**src/rtl/reorder_buffer_if.sv**
```systemverilog
// Reorder buffer port bundle: rename allocation, FU completion,
// flush and in-order retirement toward the free list / arch map.
interface reorder_buffer_if #(
  parameter int IDX_W  = 4,
  parameter int AREG_W = 5,
  parameter int PTAG_W = 6
);
  logic              alloc_valid;
  logic              alloc_ready;
  logic [AREG_W-1:0] alloc_areg;
  logic [PTAG_W-1:0] alloc_pdest;
  logic [PTAG_W-1:0] alloc_pold;
  logic              alloc_regwrite;
  logic [IDX_W-1:0]  alloc_idx;
  logic              cmpl_valid;
  logic [IDX_W-1:0]  cmpl_idx;
  logic              flush;
  logic              retire_valid;
  logic [AREG_W-1:0] retire_areg;
  logic [PTAG_W-1:0] retire_pdest;
  logic [PTAG_W-1:0] retire_pold;
  logic              retire_regwrite;
  logic [IDX_W:0]    count;
  logic              empty;

  modport master (
    output alloc_valid, alloc_areg, alloc_pdest,
    output alloc_pold, alloc_regwrite,
    output cmpl_valid, cmpl_idx, flush,
    input  alloc_ready, alloc_idx,
    input  retire_valid, retire_areg, retire_pdest,
    input  retire_pold, retire_regwrite,
    input  count, empty
  );

  modport slave (
    input  alloc_valid, alloc_areg, alloc_pdest,
    input  alloc_pold, alloc_regwrite,
    input  cmpl_valid, cmpl_idx, flush,
    output alloc_ready, alloc_idx,
    output retire_valid, retire_areg, retire_pdest,
    output retire_pold, retire_regwrite,
    output count, empty
  );
endinterface

```
**src/rtl/reorder_buffer.sv**
```systemverilog
// Circular in-order retirement buffer: allocate at tail,
// complete out of order, retire one done head entry per cycle.
module reorder_buffer #(
  parameter int DEPTH  = 16,
  parameter int IDX_W  = 4,
  parameter int AREG_W = 5,
  parameter int PTAG_W = 6
) (
  input  logic           clk,
  input  logic           rstn,
  reorder_buffer_if.slave rob
);
  localparam logic [IDX_W:0] PTR_ONE = 1;

  logic [IDX_W:0]    head, tail;
  logic [DEPTH-1:0]  valid, done;
  logic [AREG_W-1:0] areg_q  [DEPTH];
  logic [PTAG_W-1:0] pdest_q [DEPTH];
  logic [PTAG_W-1:0] pold_q  [DEPTH];
  logic [DEPTH-1:0]  rw_q;

  logic [IDX_W-1:0] hidx, tidx;
  logic full, do_alloc, do_cmpl, do_retire;

  assign hidx = head[IDX_W-1:0];
  assign tidx = tail[IDX_W-1:0];

  // Wrap bits differ with equal indices: tail lapped head.
  assign full = (hidx == tidx) &&
                (head[IDX_W] != tail[IDX_W]);

  assign do_alloc  = rob.alloc_valid & ~full;
  assign do_cmpl   = rob.cmpl_valid & valid[rob.cmpl_idx];
  assign do_retire = valid[hidx] & done[hidx];

  assign rob.alloc_ready = ~full;
  assign rob.alloc_idx   = tidx;
  assign rob.count       = tail - head;
  assign rob.empty       = (head == tail);

  assign rob.retire_valid    = do_retire;
  assign rob.retire_areg     = do_retire ? areg_q[hidx]  : '0;
  assign rob.retire_pdest    = do_retire ? pdest_q[hidx] : '0;
  assign rob.retire_pold     = do_retire ? pold_q[hidx]  : '0;
  assign rob.retire_regwrite = do_retire & rw_q[hidx];

  always_ff @(posedge clk or negedge rstn) begin
    if (!rstn) begin
      head  <= '0;
      tail  <= '0;
      valid <= '0;
      done  <= '0;
    end else if (rob.flush) begin
      head  <= '0;
      tail  <= '0;
      valid <= '0;
      done  <= '0;
    end else begin
      if (do_alloc) begin
        valid[tidx] <= 1'b1;
        done[tidx]  <= 1'b0;
        tail        <= tail + PTR_ONE;
      end
      if (do_cmpl) begin
        done[rob.cmpl_idx] <= 1'b1;
      end
      if (do_retire) begin
        valid[hidx] <= 1'b0;
        done[hidx]  <= 1'b0;
        head        <= head + PTR_ONE;
      end
    end
  end

  // Payload is only read behind valid, so it needs no reset.
  always_ff @(posedge clk) begin
    if (do_alloc && !rob.flush) begin
      areg_q[tidx]  <= rob.alloc_areg;
      pdest_q[tidx] <= rob.alloc_pdest;
      pold_q[tidx]  <= rob.alloc_pold;
      rw_q[tidx]    <= rob.alloc_regwrite;
    end
  end
endmodule

```
**src/flat_wrapper.sv**
```systemverilog
// flat-port wrapper written by rule: the top's interface ports become plain ports
module reorder_buffer_flat 
#(
  parameter int DEPTH  = 16,
  parameter int IDX_W  = 4,
  parameter int AREG_W = 5,
  parameter int PTAG_W = 6
)
  (clk, rstn, rob_alloc_valid, rob_alloc_areg, rob_alloc_pdest, rob_alloc_pold, rob_alloc_regwrite, rob_cmpl_valid, rob_cmpl_idx, rob_flush, rob_alloc_ready, rob_alloc_idx, rob_retire_valid, rob_retire_areg, rob_retire_pdest, rob_retire_pold, rob_retire_regwrite, rob_count, rob_empty);
  reorder_buffer_if #(.IDX_W(IDX_W), .AREG_W(AREG_W), .PTAG_W(PTAG_W)) rob_i ();
  input  logic clk;
  input  logic rstn;
  input wire logic [$bits(rob_i.alloc_valid)-1:0] rob_alloc_valid;
  input wire logic [$bits(rob_i.alloc_areg)-1:0] rob_alloc_areg;
  input wire logic [$bits(rob_i.alloc_pdest)-1:0] rob_alloc_pdest;
  input wire logic [$bits(rob_i.alloc_pold)-1:0] rob_alloc_pold;
  input wire logic [$bits(rob_i.alloc_regwrite)-1:0] rob_alloc_regwrite;
  input wire logic [$bits(rob_i.cmpl_valid)-1:0] rob_cmpl_valid;
  input wire logic [$bits(rob_i.cmpl_idx)-1:0] rob_cmpl_idx;
  input wire logic [$bits(rob_i.flush)-1:0] rob_flush;
  output wire logic [$bits(rob_i.alloc_ready)-1:0] rob_alloc_ready;
  output wire logic [$bits(rob_i.alloc_idx)-1:0] rob_alloc_idx;
  output wire logic [$bits(rob_i.retire_valid)-1:0] rob_retire_valid;
  output wire logic [$bits(rob_i.retire_areg)-1:0] rob_retire_areg;
  output wire logic [$bits(rob_i.retire_pdest)-1:0] rob_retire_pdest;
  output wire logic [$bits(rob_i.retire_pold)-1:0] rob_retire_pold;
  output wire logic [$bits(rob_i.retire_regwrite)-1:0] rob_retire_regwrite;
  output wire logic [$bits(rob_i.count)-1:0] rob_count;
  output wire logic [$bits(rob_i.empty)-1:0] rob_empty;
  assign rob_i.alloc_valid = rob_alloc_valid;
  assign rob_i.alloc_areg = rob_alloc_areg;
  assign rob_i.alloc_pdest = rob_alloc_pdest;
  assign rob_i.alloc_pold = rob_alloc_pold;
  assign rob_i.alloc_regwrite = rob_alloc_regwrite;
  assign rob_i.cmpl_valid = rob_cmpl_valid;
  assign rob_i.cmpl_idx = rob_cmpl_idx;
  assign rob_i.flush = rob_flush;
  assign rob_alloc_ready = rob_i.alloc_ready;
  assign rob_alloc_idx = rob_i.alloc_idx;
  assign rob_retire_valid = rob_i.retire_valid;
  assign rob_retire_areg = rob_i.retire_areg;
  assign rob_retire_pdest = rob_i.retire_pdest;
  assign rob_retire_pold = rob_i.retire_pold;
  assign rob_retire_regwrite = rob_i.retire_regwrite;
  assign rob_count = rob_i.count;
  assign rob_empty = rob_i.empty;
  reorder_buffer #(.DEPTH(DEPTH), .IDX_W(IDX_W), .AREG_W(AREG_W), .PTAG_W(PTAG_W)) u_core (.clk(clk), .rstn(rstn), .rob(rob_i));
endmodule
```
**config.mk**
```make
export PLATFORM = asap7
export DESIGN_NAME = reorder_buffer_flat
export DESIGN_NICKNAME = d
export VERILOG_FILES = /design/src/rtl/reorder_buffer_if.sv /design/src/rtl/reorder_buffer.sv /design/src/flat_wrapper.sv
export SDC_FILE = /design/constraint.sdc
export NUM_CORES = 1
export LEC_CHECK = 0
export BUFFER_PORTS_ARGS = -buffer_cell BUFx2_ASAP7_75t_R
export CAP_MARGIN = 30
export CORE_ASPECT_RATIO = 0.7
export CORE_MARGIN = 3
export CORE_UTILIZATION = 42
export CORNER = TC
export CTS_CLUSTER_SIZE = 16
export DETAILED_ROUTE_END_ITERATION = 10
export HOLD_SLACK_MARGIN = 5.0
export PLACE_DENSITY = 0.58
export SETUP_SLACK_MARGIN = 50.0
export SKIP_CTS_REPAIR_TIMING = 1
export SLEW_MARGIN = 15
export SYNTH_ARGS = -nofsm -noshare
export SYNTH_HDL_FRONTEND = slang
export SYNTH_SLANG_ARGS = --single-unit
```
**constraint.sdc**
```tcl
# times in ps, capacitances in fF
create_clock -name clk -period 500 [get_ports clk]
set_input_delay 50 -clock clk [delete_from_list [all_inputs] [get_ports clk]]
set_output_delay 50 -clock clk [all_outputs]
set_load 2 [all_outputs]
```
==> results of run 1 <==
[routing by layer]
layer / vias up / GRT usage / part of all wire
M1: 6442 / - / -
M2: 9981 / 0.199 / 0.44
M3: 1071 / 0.135 / 0.43
M4: 110 / 0.0222 / 0.11
M5: 0 / 0.00958 / 0.020
M6: 0 / 0 / 0
M7: - / 0 / 0
[Yosys cell counts]
library cell             instances
OR4x1_ASAP7_75t_R               12
INVx1_ASAP7_75t_R              191
OAI22x1_ASAP7_75t_R              4
BUFx2_ASAP7_75t_R              116
OA21x2_ASAP7_75t_R             247
MAJx2_ASAP7_75t_R                2
OR5x1_ASAP7_75t_R                7
AND2x2_ASAP7_75t_R              23
NAND2x1_ASAP7_75t_R            381
BUFx6f_ASAP7_75t_R              25
AOI21x1_ASAP7_75t_R              4
OAI21x1_ASAP7_75t_R             10
DFFHQNx1_ASAP7_75t_R           288
AO21x2_ASAP7_75t_R              12
OA211x2_ASAP7_75t_R            188
NAND3x1_ASAP7_75t_R              2
BUFx3_ASAP7_75t_R               30
AND3x1_ASAP7_75t_R              39
OA33x2_ASAP7_75t_R               2
XNOR2x2_ASAP7_75t_R              5
AO21x1_ASAP7_75t_R             104
AND3x2_ASAP7_75t_R               1
TIEHIx1_ASAP7_75t_R              1
XNOR2x1_ASAP7_75t_R              3
FAx1_ASAP7_75t_R                 2
AO31x2_ASAP7_75t_R               3
NOR2x1_ASAP7_75t_R              80
NOR3x2_ASAP7_75t_R               1
OR2x2_ASAP7_75t_R                4
BUFx12f_ASAP7_75t_R              1
OR3x1_ASAP7_75t_R               80
XOR2x2_ASAP7_75t_R               2
INVx3_ASAP7_75t_R                1
DFFASRHQNx1_ASAP7_75t_R         42
AND4x1_ASAP7_75t_R               6
AND5x1_ASAP7_75t_R               8
BUFx4f_ASAP7_75t_R               8
AND5x2_ASAP7_75t_R               1
[power by group]
part           total [W]  internal (W)  switching [W]
sequential      0.000918      0.000858      0.0000599
clock           0.000615      0.000332       0.000283
combinational   0.000273      0.000161       0.000111
total            0.00181       0.00135       0.000455
[kinds of logic (layout without fill, tap and decap cells)]
group / after synthesis / in the layout / share of synthesized area
AOI/OAI and AO/OA: 574 / 574 / 0.248
xor gates and xnor gates: 10 / 10 / 0.00673
adders and majority gates: 4 / 4 / 0.00274
buffers and inverters: 372 / 372 / 0.0994
DFF: 330 / 330 / 0.408
other: 1 / 42 / 0.000179
and+or+nand+nor: 645 / 645 / 0.236
[state kept, by name, indices dropped and copies added, names as in the netlist]
name and flops:
u_core.pdest_q 96, u_core.pold_q 96, u_core.areg_q 80, u_core.done 16
u_core.rw_q 16, u_core.valid 16, u_core.head 5, u_core.tail 5
[placed cells by master, fill, tap and decap left out, types with 42 or more instances in the layout]
cell and count:
NAND2x1_ASAP7_75t_R 371, DFFHQNx1_ASAP7_75t_R 288, OA21x2_ASAP7_75t_R 247, OA211x2_ASAP7_75t_R 188
INVx1_ASAP7_75t_R 187, AO21x1_ASAP7_75t_R 104, OR3x1_ASAP7_75t_R 79, NOR2x1_ASAP7_75t_R 73
BUFx2_ASAP7_75t_R 63, DFFASRHQNx1_ASAP7_75t_R 42, TIEHIx1_ASAP7_75t_R 42
[cell type report]
cell class,instances,area share
Tap cell,183,0.0203
Clock inverter,1,0.000389
Tie cell,42,0.00700
Timing Repair Buffer,148,0.0631
Sequential cell,330,0.381
Clock buffer,30,0.0303
Multi-Input combinational cell,1233,0.465
Inverter,192,0.0325
Timing Repair inverter,1,0.000222
[metrics by stage]
stage	std cells	total power, W	TNS [ps]	utilization	area (um^2)
global route	2160	0.00185	-102	0.462	262
floorplan	1977	0.00117	0	-	247
global placement	2083	0.00120	0	0.432	245
detailed placement	2083	0.00120	0	0.432	245
CTS	2114	0.00181	-630	0.446	254
finish	2160	0.00181	-22.2	0.462	262
[worst max path at each step]
stage          slack, ps  depth (start not counted)            endpoint                        from
2_1_floorplan         92                         10        rob_count[4]  u_core.head[1]$_DFFE_PN0P_
3_3_place_gp          68                          8  rob_retire_pold[5]  u_core.head[3]$_DFFE_PN0P_
3_5_place_dp          67                          8  rob_retire_pold[1]  u_core.head[3]$_DFFE_PN0P_
4_1_cts              -37                          8  rob_retire_pold[1]  u_core.head[3]$_DFFE_PN0P_
5_1_grt              -11                         12  rob_retire_areg[3]  u_core.head[1]$_DFFE_PN0P_
6_report              -8                          8  rob_retire_areg[0]  u_core.head[1]$_DFFE_PN0P_
[critical path, delay by kind of cell, from the launching register on]
family | cells | cell delay (ps)
and+or+nand+nor | 1 | 33
buffers and inverters | 4 | 105
AOI/OAI and AO/OA | 3 | 120
DFF | 1 | 73
==> impl_metrics.ini, run 1 <==
[placement]
dp_hpwl_um = 3730
gp_congestion = 0.573
io_buffer_count = 56
dp_worst_setup_slack_ps = 67.3

[setup_path]
critical-path-top-cell-by-count = OA211x2_ASAP7_75t_R
r2r_cell_count = 11
r2r-end = u_core.pdest_q[4][3]$_DFFE_PP_
worstPathArrival_ps = 458
path_cells = BUFx6f -> BUFx12f -> BUFx24 -> OA211x2 -> OR3x1 -> OA211x2 -> OA21x2 -> BUFx2
startpoint_of_the_lowest_slack_register_to_register_path = u_core.head[0]$_DFFE_PN0P_
ff2ff_setup_slack_ps = 42
crit_path_end_kind = output port
cp_data_required_time_ps = 450
path_class = reg2out
timing.critical_path.fanout_max = 93
slowest_delay_ps = 73
crit_slowest_cell = DFFASRHQNx1_ASAP7_75t_R
element_type_at_the_critical_path_start = flop

[synth]
post_synthesis_cell_area_um2 = 245
synthTopCellsByArea = DFFHQNx1_ASAP7_75t_R 34%, NAND2x1_ASAP7_75t_R 14%, OA21x2_ASAP7_75t_R 10%, OA211x2_ASAP7_75t_R 9.0%, DFFASRHQNx1_ASAP7_75t_R 6.5%
synth.yosys.seq_area_share = 0.408
synth_largest_area_cell = DFFHQNx1_ASAP7_75t_R
ys_ff_latch = 330
number_of_library_cell_types_mapped_by_synthesis = 38
synth.avg_cell_area_um2 = 0.127
synthDominantCellAreaShare = 0.343
ys_warn_count = 1
syn_inst = 1936

[global_route]
grt_overflow = 0
maximum_number_of_pins_on_one_net_before_global_route_repair = 94
grt_first_pass_wirelength_um = 8650
vias_in_the_first_global_route = 14200
grt_use_total = 0.0752

[clock_network]
clk_transition_reported_paths_ps = 18
clkSinkCount = 330
tritoncts = done
clockRootBuffer = BUFx8_ASAP7_75t_R
cts_buffers = 24
cts_max_path_buffers = 3
clock_tree.htree_level_count = 1
clock_latency_ps = 95

[cells_and_area]
seq_area_um2 = 99.9
fin_nets = 2001
multi_input_area_um2 = 122
n_fill_cell = 2802
diodes = 0
layout-drive-gt1-share = 0.355
areaGrowthSynthToFinish_pct = 7.08

[route]
wl_m2_um = 2700
post_drt_via_cell_ratio = 8.15
drtAntennaViolNets = 0
drt_pass1_iterations = 4
drc_errors = 0
drt_first_iter_violations = 355
final_routed_wire_length_divided_by_cell_count_um = 2.85
m4_wirelength_um = 663
wire_length_after_detailed_routing_um = 6160
m3_wirelength_um = 2670
via_count = 17600

[power]
power_density_nw_per_um2 = 6890
peakVddDrop_v = 0.00308
static-leakage-power_nw = 259

[timing]
report.final.setup_viol = 8
worst_clock_skew_ps = 11.6
hold_viol = 0
setup_slack_ps = -7.90
fmax_mhz = 1970
rsz0062_at_grt = true
maxSlewHeadroom = 0.361
finalCriticalPeriod_ps = 508
timing_worst_slew_pin_value_ps = 205
holdWs_ps = 0.944
timing.final.max_slew_violations = 0
final.period_utilization = 1.02

[floorplan]
initial_standard_cell_utilization_of_the_core = 0.431
die_area_um2 = 914
die_width_um = 34.9
dieHeight_um = 26.2
ports_placed_on_the_boundary = 57
row_count = 73
core-area_um2 = 568

[min_path]
hp-class = in2async

[run]
timing.max_cap.violations = 0

[run_status]
outcome = complete, but fails checks
failing_checks = negative setup slack
Power figures use the tool's default switching activity.
==> run 2: changes to the inputs <==
- CELL_PAD_IN_SITES_DETAIL_PLACEMENT: not set -> 1
- CELL_PAD_IN_SITES_GLOBAL_PLACEMENT: not set -> 2
- CORE_MARGIN: 3 -> 2
- PLACE_DENSITY: 0.58 -> 0.8
- SETUP_SLACK_MARGIN: 50.0 -> not set
==> run 2 against run 1 <==
Against the previous run: the run still ends with negative setup slack unresolved; cell count up 0.42%; first-iteration DRC count up 9.3%; routed wire length up 4.2%; sequential share of layout area up 0.16 points; clock skew down 0.80 ps; register-to-register slack better by 6 ps; power about the same; critical path depth down 2; critical endpoint is now rob_retire_regwrite.
==> impl_metrics.ini, run 2 (synthesis results as in run 1) <==
[clock_network]
tritoncts = done
clkSinkCount = 330
cts_buffers = 24
clk_transition_reported_paths_ps = 16
clock_tree.htree_level_count = 1
clockRootBuffer = BUFx8_ASAP7_75t_R
cts_max_path_buffers = 3
clock_latency_ps = 95

[timing]
finalCriticalPeriod_ps = 537
setup_slack_ps = -37.1
worst_clock_skew_ps = 10.8
timing_worst_slew_pin_value_ps = 310
final.period_utilization = 1.07
rsz0062_at_grt = true
report.final.setup_viol = 16
maxSlewHeadroom = 0.0313
holdWs_ps = 4.48
fmax_mhz = 1860
hold_viol = 0
timing.final.max_slew_violations = 0

[placement]
gp_congestion = 0.575
io_buffer_count = 56
dp_hpwl_um = 3840
detailed_place.area_um2 = 246

[global_route]
grt_use_total = 0.0897
grt_first_pass_wirelength_um = 9030
grt_overflow = 0
maximum_number_of_pins_on_one_net_before_global_route_repair = 168
vias_in_the_first_global_route = 15200

[route]
post_drt_via_cell_ratio = 8.09
final_routed_wire_length_divided_by_cell_count_um = 2.96
via_count = 17600
drt_first_iter_violations = 388
drt_pass1_iterations = 4
drtAntennaViolNets = 0
wire_length_after_detailed_routing_um = 6420
drc_errors = 0

[power]
power.combinational.fraction = 0.152
power_density_nw_per_um2 = 6910
switching_share = 0.252
share_seq_of_total_power = 0.508
peakVddDrop_v = 0.00302
static-leakage-power_nw = 256
clock_power_share = 0.340
p_switching_w = 0.000455
internal_power_w = 0.00135

[cells_and_area]
layout-drive-gt1-share = 0.345
most_common_library_cell_in_the_layout_ignoring_fill_and_taps = NAND2x1_ASAP7_75t_R
n_fill_cell = 3665
top_regs = u_core.pdest_q x96, u_core.pold_q x96, u_core.areg_q x80
final_cell_area_um2 = 261
areaGrowthSynthToFinish_pct = 6.64
diodes = 0
fin_nets = 2007
mostFrequentLayoutCells = 380 x NAND2x1_ASAP7_75t_R, 288 x DFFHQNx1_ASAP7_75t_R, 247 x OA21x2_ASAP7_75t_R, 188 x INVx1_ASAP7_75t_R, 188 x OA211x2_ASAP7_75t_R
fin_util = 0.454

[setup_path]
timing.critical_path.fanout_max = 127
path_class = reg2out
path_cells = BUFx10 -> OA211x2 -> OR3x1 -> OA211x2 -> OA21x2 -> BUFx2
slowest_delay_ps = 81
element_type_at_the_critical_path_start = flop
crit_path_end_kind = output port
worstPathArrival_ps = 487
critical-path-top-cell-by-count = OA211x2_ASAP7_75t_R
cp_data_required_time_ps = 450
crit_slowest_cell = OA211x2_ASAP7_75t_R

[floorplan]
dieHeight_um = 24.2
core-area_um2 = 575
row_count = 74
die_width_um = 32.9
die_area_um2 = 796
ports_placed_on_the_boundary = 57
initial_standard_cell_utilization_of_the_core = 0.426

[run]
timing.max_cap.violations = 0

[min_path]
hp-class = in2async

[run_status]
outcome = complete, but fails checks
failing_checks = negative setup slack
run 2: per-stage QoR:
step                      worst slack, ps  total power (W)  setup TNS [ps]  cells
final                               -37.1          0.00180            -165   2169
after global routing                -13.2          0.00185            -215   2169
after CTS                           -39.3          0.00181            -663   2120
after detailed placement             64.6          0.00121               0   2089
after global placement               68.6          0.00120               0   2089
after floorplan                      92.1          0.00117               0   1977
run 2: path summary, 6_finish.rpt:
kind | startpoint | endpoint | slack (ps) | cells after the start
worst min-delay path | rstn | u_core.done[11]$_DFF_PN0_ | 4 | 2
min in group clk | rob_alloc_areg[3] | u_core.areg_q[4][3]$_DFFE_PP_ | 8 | 2
max in group asynchronous | rstn | u_core.tail[4]$_DFFE_PN0P_ | 439 | 2
worst min register to register | u_core.pold_q[0][2]$_DFFE_PP_ | u_core.pold_q[0][2]$_DFFE_PP_ | 65 | 2
worst max register to register | u_core.head[1]$_DFFE_PN0P_ | u_core.rw_q[7]$_DFFE_PP_ | 49 | 10
worst max-delay path | u_core.head[1]$_DFFE_PN0P_ | rob_retire_regwrite | -37 | 6
run 2: critical path, delay by kind of cell (launching register included):
kind | cells | cell delay [ps]
flops | 1 | 66
compound gates | 3 | 146
buf+inv | 2 | 65
simple gates | 1 | 33
run 2: layout make-up:
cell class,count,area [um^2],area share
multi-input cells,1233,121,0.463
flip-flops and latches,330,99.9,0.382
repair buffers,155,16.6,0.0636
inverters,192,8.49,0.0325
clock buffers,29,7.87,0.0301
well taps,186,5.42,0.0208
tie cells,42,1.84,0.00703
clock inverters,2,0.131,0.000502
run 2: routing by layer:
layer | vias to the layer above | wire length [um] | global-route usage
M1 | 6453 | - | -
M2 | 10100 | 2870 | 0.236
M3 | 941 | 2890 | 0.170
M4 | 107 | 548 | 0.0208
M5 | 0 | 117 | 0.0101
M6 | 0 | 0 | 0
M7 | - | 0 | 0
run 2: power by group through the flow:
| stage | clock network (W) | logic, W | registers, W |
|---|---|---|---|
| after floorplan | 0 | 0.000239 | 0.000932 |
| after global placement | 0 | 0.000266 | 0.000937 |
| after detailed placement | 0 | 0.000268 | 0.000937 |
| after CTS | 0.000619 | 0.000270 | 0.000918 |
| after global routing | 0.000641 | 0.000289 | 0.000921 |
| final | 0.000613 | 0.000275 | 0.000917 |
==> run 3: changes to the inputs <==
- ABC_AREA: not set -> 1
- PLACE_DENSITY: 0.8 -> 0.79
- SLEW_MARGIN: 15 -> 20
==> run 3 against run 2 <==
Against the previous run: the run now ends clean; setup slack gained 51 ps; power fell by 5.1%; die area up 3.0%; clock power about the same; via count down 0.10%; sequential share of layout area down 1.2 points; cell count about the same; sequential cell count did not move; count of clock-buffer cells in the layout did not move; core utilization decreased by 0.059 points; largest cell class unchanged; largest power group unchanged.
==> impl_metrics.ini, run 3 <==
[timing]
hold_viol = 0
holdWs_ps = 7.03
timing_worst_slew_pin_value_ps = 194
maxSlewHeadroom = 0.393
fmax_mhz = 2060
report.final.setup_viol = 0
finalCriticalPeriod_ps = 487
worst_clock_skew_ps = 11.0
timing.final.max_slew_violations = 0
final.period_utilization = 0.973
rsz0062_at_grt = true

[synth]
syn_inst = 1929
synth_most_common_cell = NAND2x1_ASAP7_75t_R
number_of_library_cell_types_mapped_by_synthesis = 29
share_of_the_synthesized_area_in_compound_gates_ao_oa_aoi_oai = 0.289
synthTopCellsByArea = DFFHQNx1_ASAP7_75t_R 33%, NAND2x1_ASAP7_75t_R 14%, OAI21x1_ASAP7_75t_R 11%, OA22x2_ASAP7_75t_R 7.2%, DFFASRHQNx1_ASAP7_75t_R 6.3%
post_synth_xor_area_fraction = 0.00448
post_synthesis_cell_area_um2 = 254
postSynth.topFlopCell = DFFHQNx1_ASAP7_75t_R
synthDominantCellAreaShare = 0.331
synth_simple_gate_area_share = 0.236
ys_warn_count = 1
dominant_combinational_cell_family_by_area_after_synthesis = compound AO/OA/AOI/OAI gates
synth.yosys.seq_area_share = 0.394
synth_commonest_cells = 418 x NAND2x1_ASAP7_75t_R, 288 x DFFHQNx1_ASAP7_75t_R, 250 x OAI21x1_ASAP7_75t_R
synth.avg_cell_area_um2 = 0.132
synth_largest_area_cell = DFFHQNx1_ASAP7_75t_R
asyncSetResetFlopFracSynth = 0.127
yosys.area_share.adder = 0.00161
ys_ff_latch = 330

[power]
static-leakage-power_nw = 252
switching_share = 0.258
power_density_nw_per_um2 = 6360
power.combinational.fraction = 0.106
p_switching_w = 0.000442
internal_power_w = 0.00127
share_seq_of_total_power = 0.536
peakVddDrop_v = 0.00337
clock_power_share = 0.358
total_power_w = 0.00171

[cells_and_area]
diodes = 0
top_regs = u_core.pdest_q x96, u_core.pold_q x96, u_core.areg_q x80
n_fill_cell = 3697
areaGrowthSynthToFinish_pct = 6.18
mostFrequentLayoutCells = 418 x NAND2x1_ASAP7_75t_R, 288 x DFFHQNx1_ASAP7_75t_R, 250 x OAI21x1_ASAP7_75t_R, 131 x AO21x1_ASAP7_75t_R, 126 x OA22x2_ASAP7_75t_R
most_common_library_cell_in_the_layout_ignoring_fill_and_taps = NAND2x1_ASAP7_75t_R
layout-drive-gt1-share = 0.190
fin_nets = 2005
final_cell_area_um2 = 269
fin_util = 0.454
fin_cells = 2168

[floorplan]
die_width_um = 33.4
core-area_um2 = 594
ports_placed_on_the_boundary = 57
initial_standard_cell_utilization_of_the_core = 0.427
die_area_um2 = 820
row_count = 75
dieHeight_um = 24.6

[route]
final_routed_wire_length_divided_by_cell_count_um = 3.08
drt_first_iter_violations = 256
via_count = 17500
wire_length_after_detailed_routing_um = 6690
drc_errors = 0
drtAntennaViolNets = 0
post_drt_via_cell_ratio = 8.09
drt_pass1_iterations = 3

[setup_path]
crit_path_end_kind = output port
startpoint_of_the_lowest_slack_register_to_register_path = u_core.head[1]$_DFFE_PN0P_
r2r-end = u_core.areg_q[15][1]$_DFFE_PP_
path_delay_family = buffers and inverters
ff2ff_setup_slack_ps = 42
cp_data_required_time_ps = 450
crit_slowest_cell = DFFASRHQNx1_ASAP7_75t_R
slowest_delay_ps = 70
path_cells = BUFx10 -> NOR2x1 -> INVx4 -> BUFx12f -> OA22x2 -> AO21x1 -> NAND2x1 -> OA21x2 -> BUFx2
r2r_cell_count = 11
path_class = reg2out
worstPathArrival_ps = 437
element_type_at_the_critical_path_start = flop
cp.buffers_inverters = 4
timing.critical_path.fanout_max = 22

[run_status]
outcome = completed

[clock_network]
tritoncts = done
clock_latency_ps = 95
cts_max_path_buffers = 3
cts_buffers = 24
clockRootBuffer = BUFx8_ASAP7_75t_R
clk_transition_reported_paths_ps = 18
clkSinkCount = 330
clock_tree.htree_level_count = 1

[run]
timing.max_cap.violations = 0

[placement]
dp_hpwl_um = 4580
detailed_place.area_um2 = 259
gp_congestion = 0.583
io_buffer_count = 56
total_instance_count_after_detailed_placement = 2126

[global_route]
grt_overflow = 0
grt_first_pass_wirelength_um = 9790
vias_in_the_first_global_route = 15800
maximum_number_of_pins_on_one_net_before_global_route_repair = 55
grt_use_total = 0.0951

[min_path]
hp-class = in2async
## run 3: layout make-up
class / count / area [um^2] / share of cell area
Sequential cell: 330 / 99.9 / 0.371
Inverter: 133 / 6.01 / 0.0223
Clock buffer: 29 / 7.87 / 0.0292
Timing Repair Buffer: 131 / 12.9 / 0.0480
Multi-Input combinational cell: 1314 / 135 / 0.502
Clock inverter: 1 / 0.102 / 0.000379
Tie cell: 42 / 1.84 / 0.00682
Tap cell: 188 / 5.48 / 0.0204
## run 3: layer usage
metal | up-vias | track usage | wire length (um)
M1 | 6447 | - | -
M2 | 10200 | 0.251 | 3020
M3 | 805 | 0.180 | 3030
M4 | 105 | 0.0225 | 542
M5 | 0 | 0.00930 | 95
M6 | 0 | 0 | 0
M7 | - | 0 | 0
## run 3: power groups by stage
stage | sequential [W] | clock, W | combinational, W
after global routing | 0.000922 | 0.000644 | 0.000192
after global placement | 0.000937 | 0 | 0.000178
after floorplan | 0.000931 | 0 | 0.000158
after detailed placement | 0.000939 | 0 | 0.000181
after CTS | 0.000919 | 0.000620 | 0.000182
final | 0.000918 | 0.000613 | 0.000182
## run 3: worst max path at each step
| stage | start | to | cells after the start |
|---|---|---|---|
| final | u_core.head[1]$_DFFE_PN0P_ | rob_retire_areg[0] | 9 |
| after global routing | u_core.head[0]$_DFFE_PN0P_ | rob_retire_pdest[2] | 10 |
| after CTS | u_core.head[3]$_DFFE_PN0P_ | rob_retire_pold[2] | 10 |
| after detailed placement | u_core.head[3]$_DFFE_PN0P_ | u_core.valid[4]$_DFF_PN0_ | 10 |
| after global placement | u_core.head[1]$_DFFE_PN0P_ | u_core.pdest_q[15][2]$_DFFE_PP_ | 11 |
| after floorplan | u_core.head[2]$_DFFE_PN0P_ | rob_retire_areg[0] | 9 |
## run 3: kinds of logic (layout without fill, tap and decap cells)
family | after synthesis | in the layout
other | 1 | 42
adders and majority gates | 2 | 2
AOI/OAI and AO/OA | 630 | 630
buffers and inverters | 284 | 294
xor gates and xnor gates | 7 | 7
and+or+nand+nor | 675 | 675
DFF | 330 | 330
## run 3: stage by stage
step | setup WS (ps) | TNS, ps
after floorplan | 120 | 0
after global placement | 79.3 | 0
after detailed placement | 71.5 | 0
after CTS | -26.2 | -363
after global routing | -1.70 | -1.70
final | 13.5 | 0
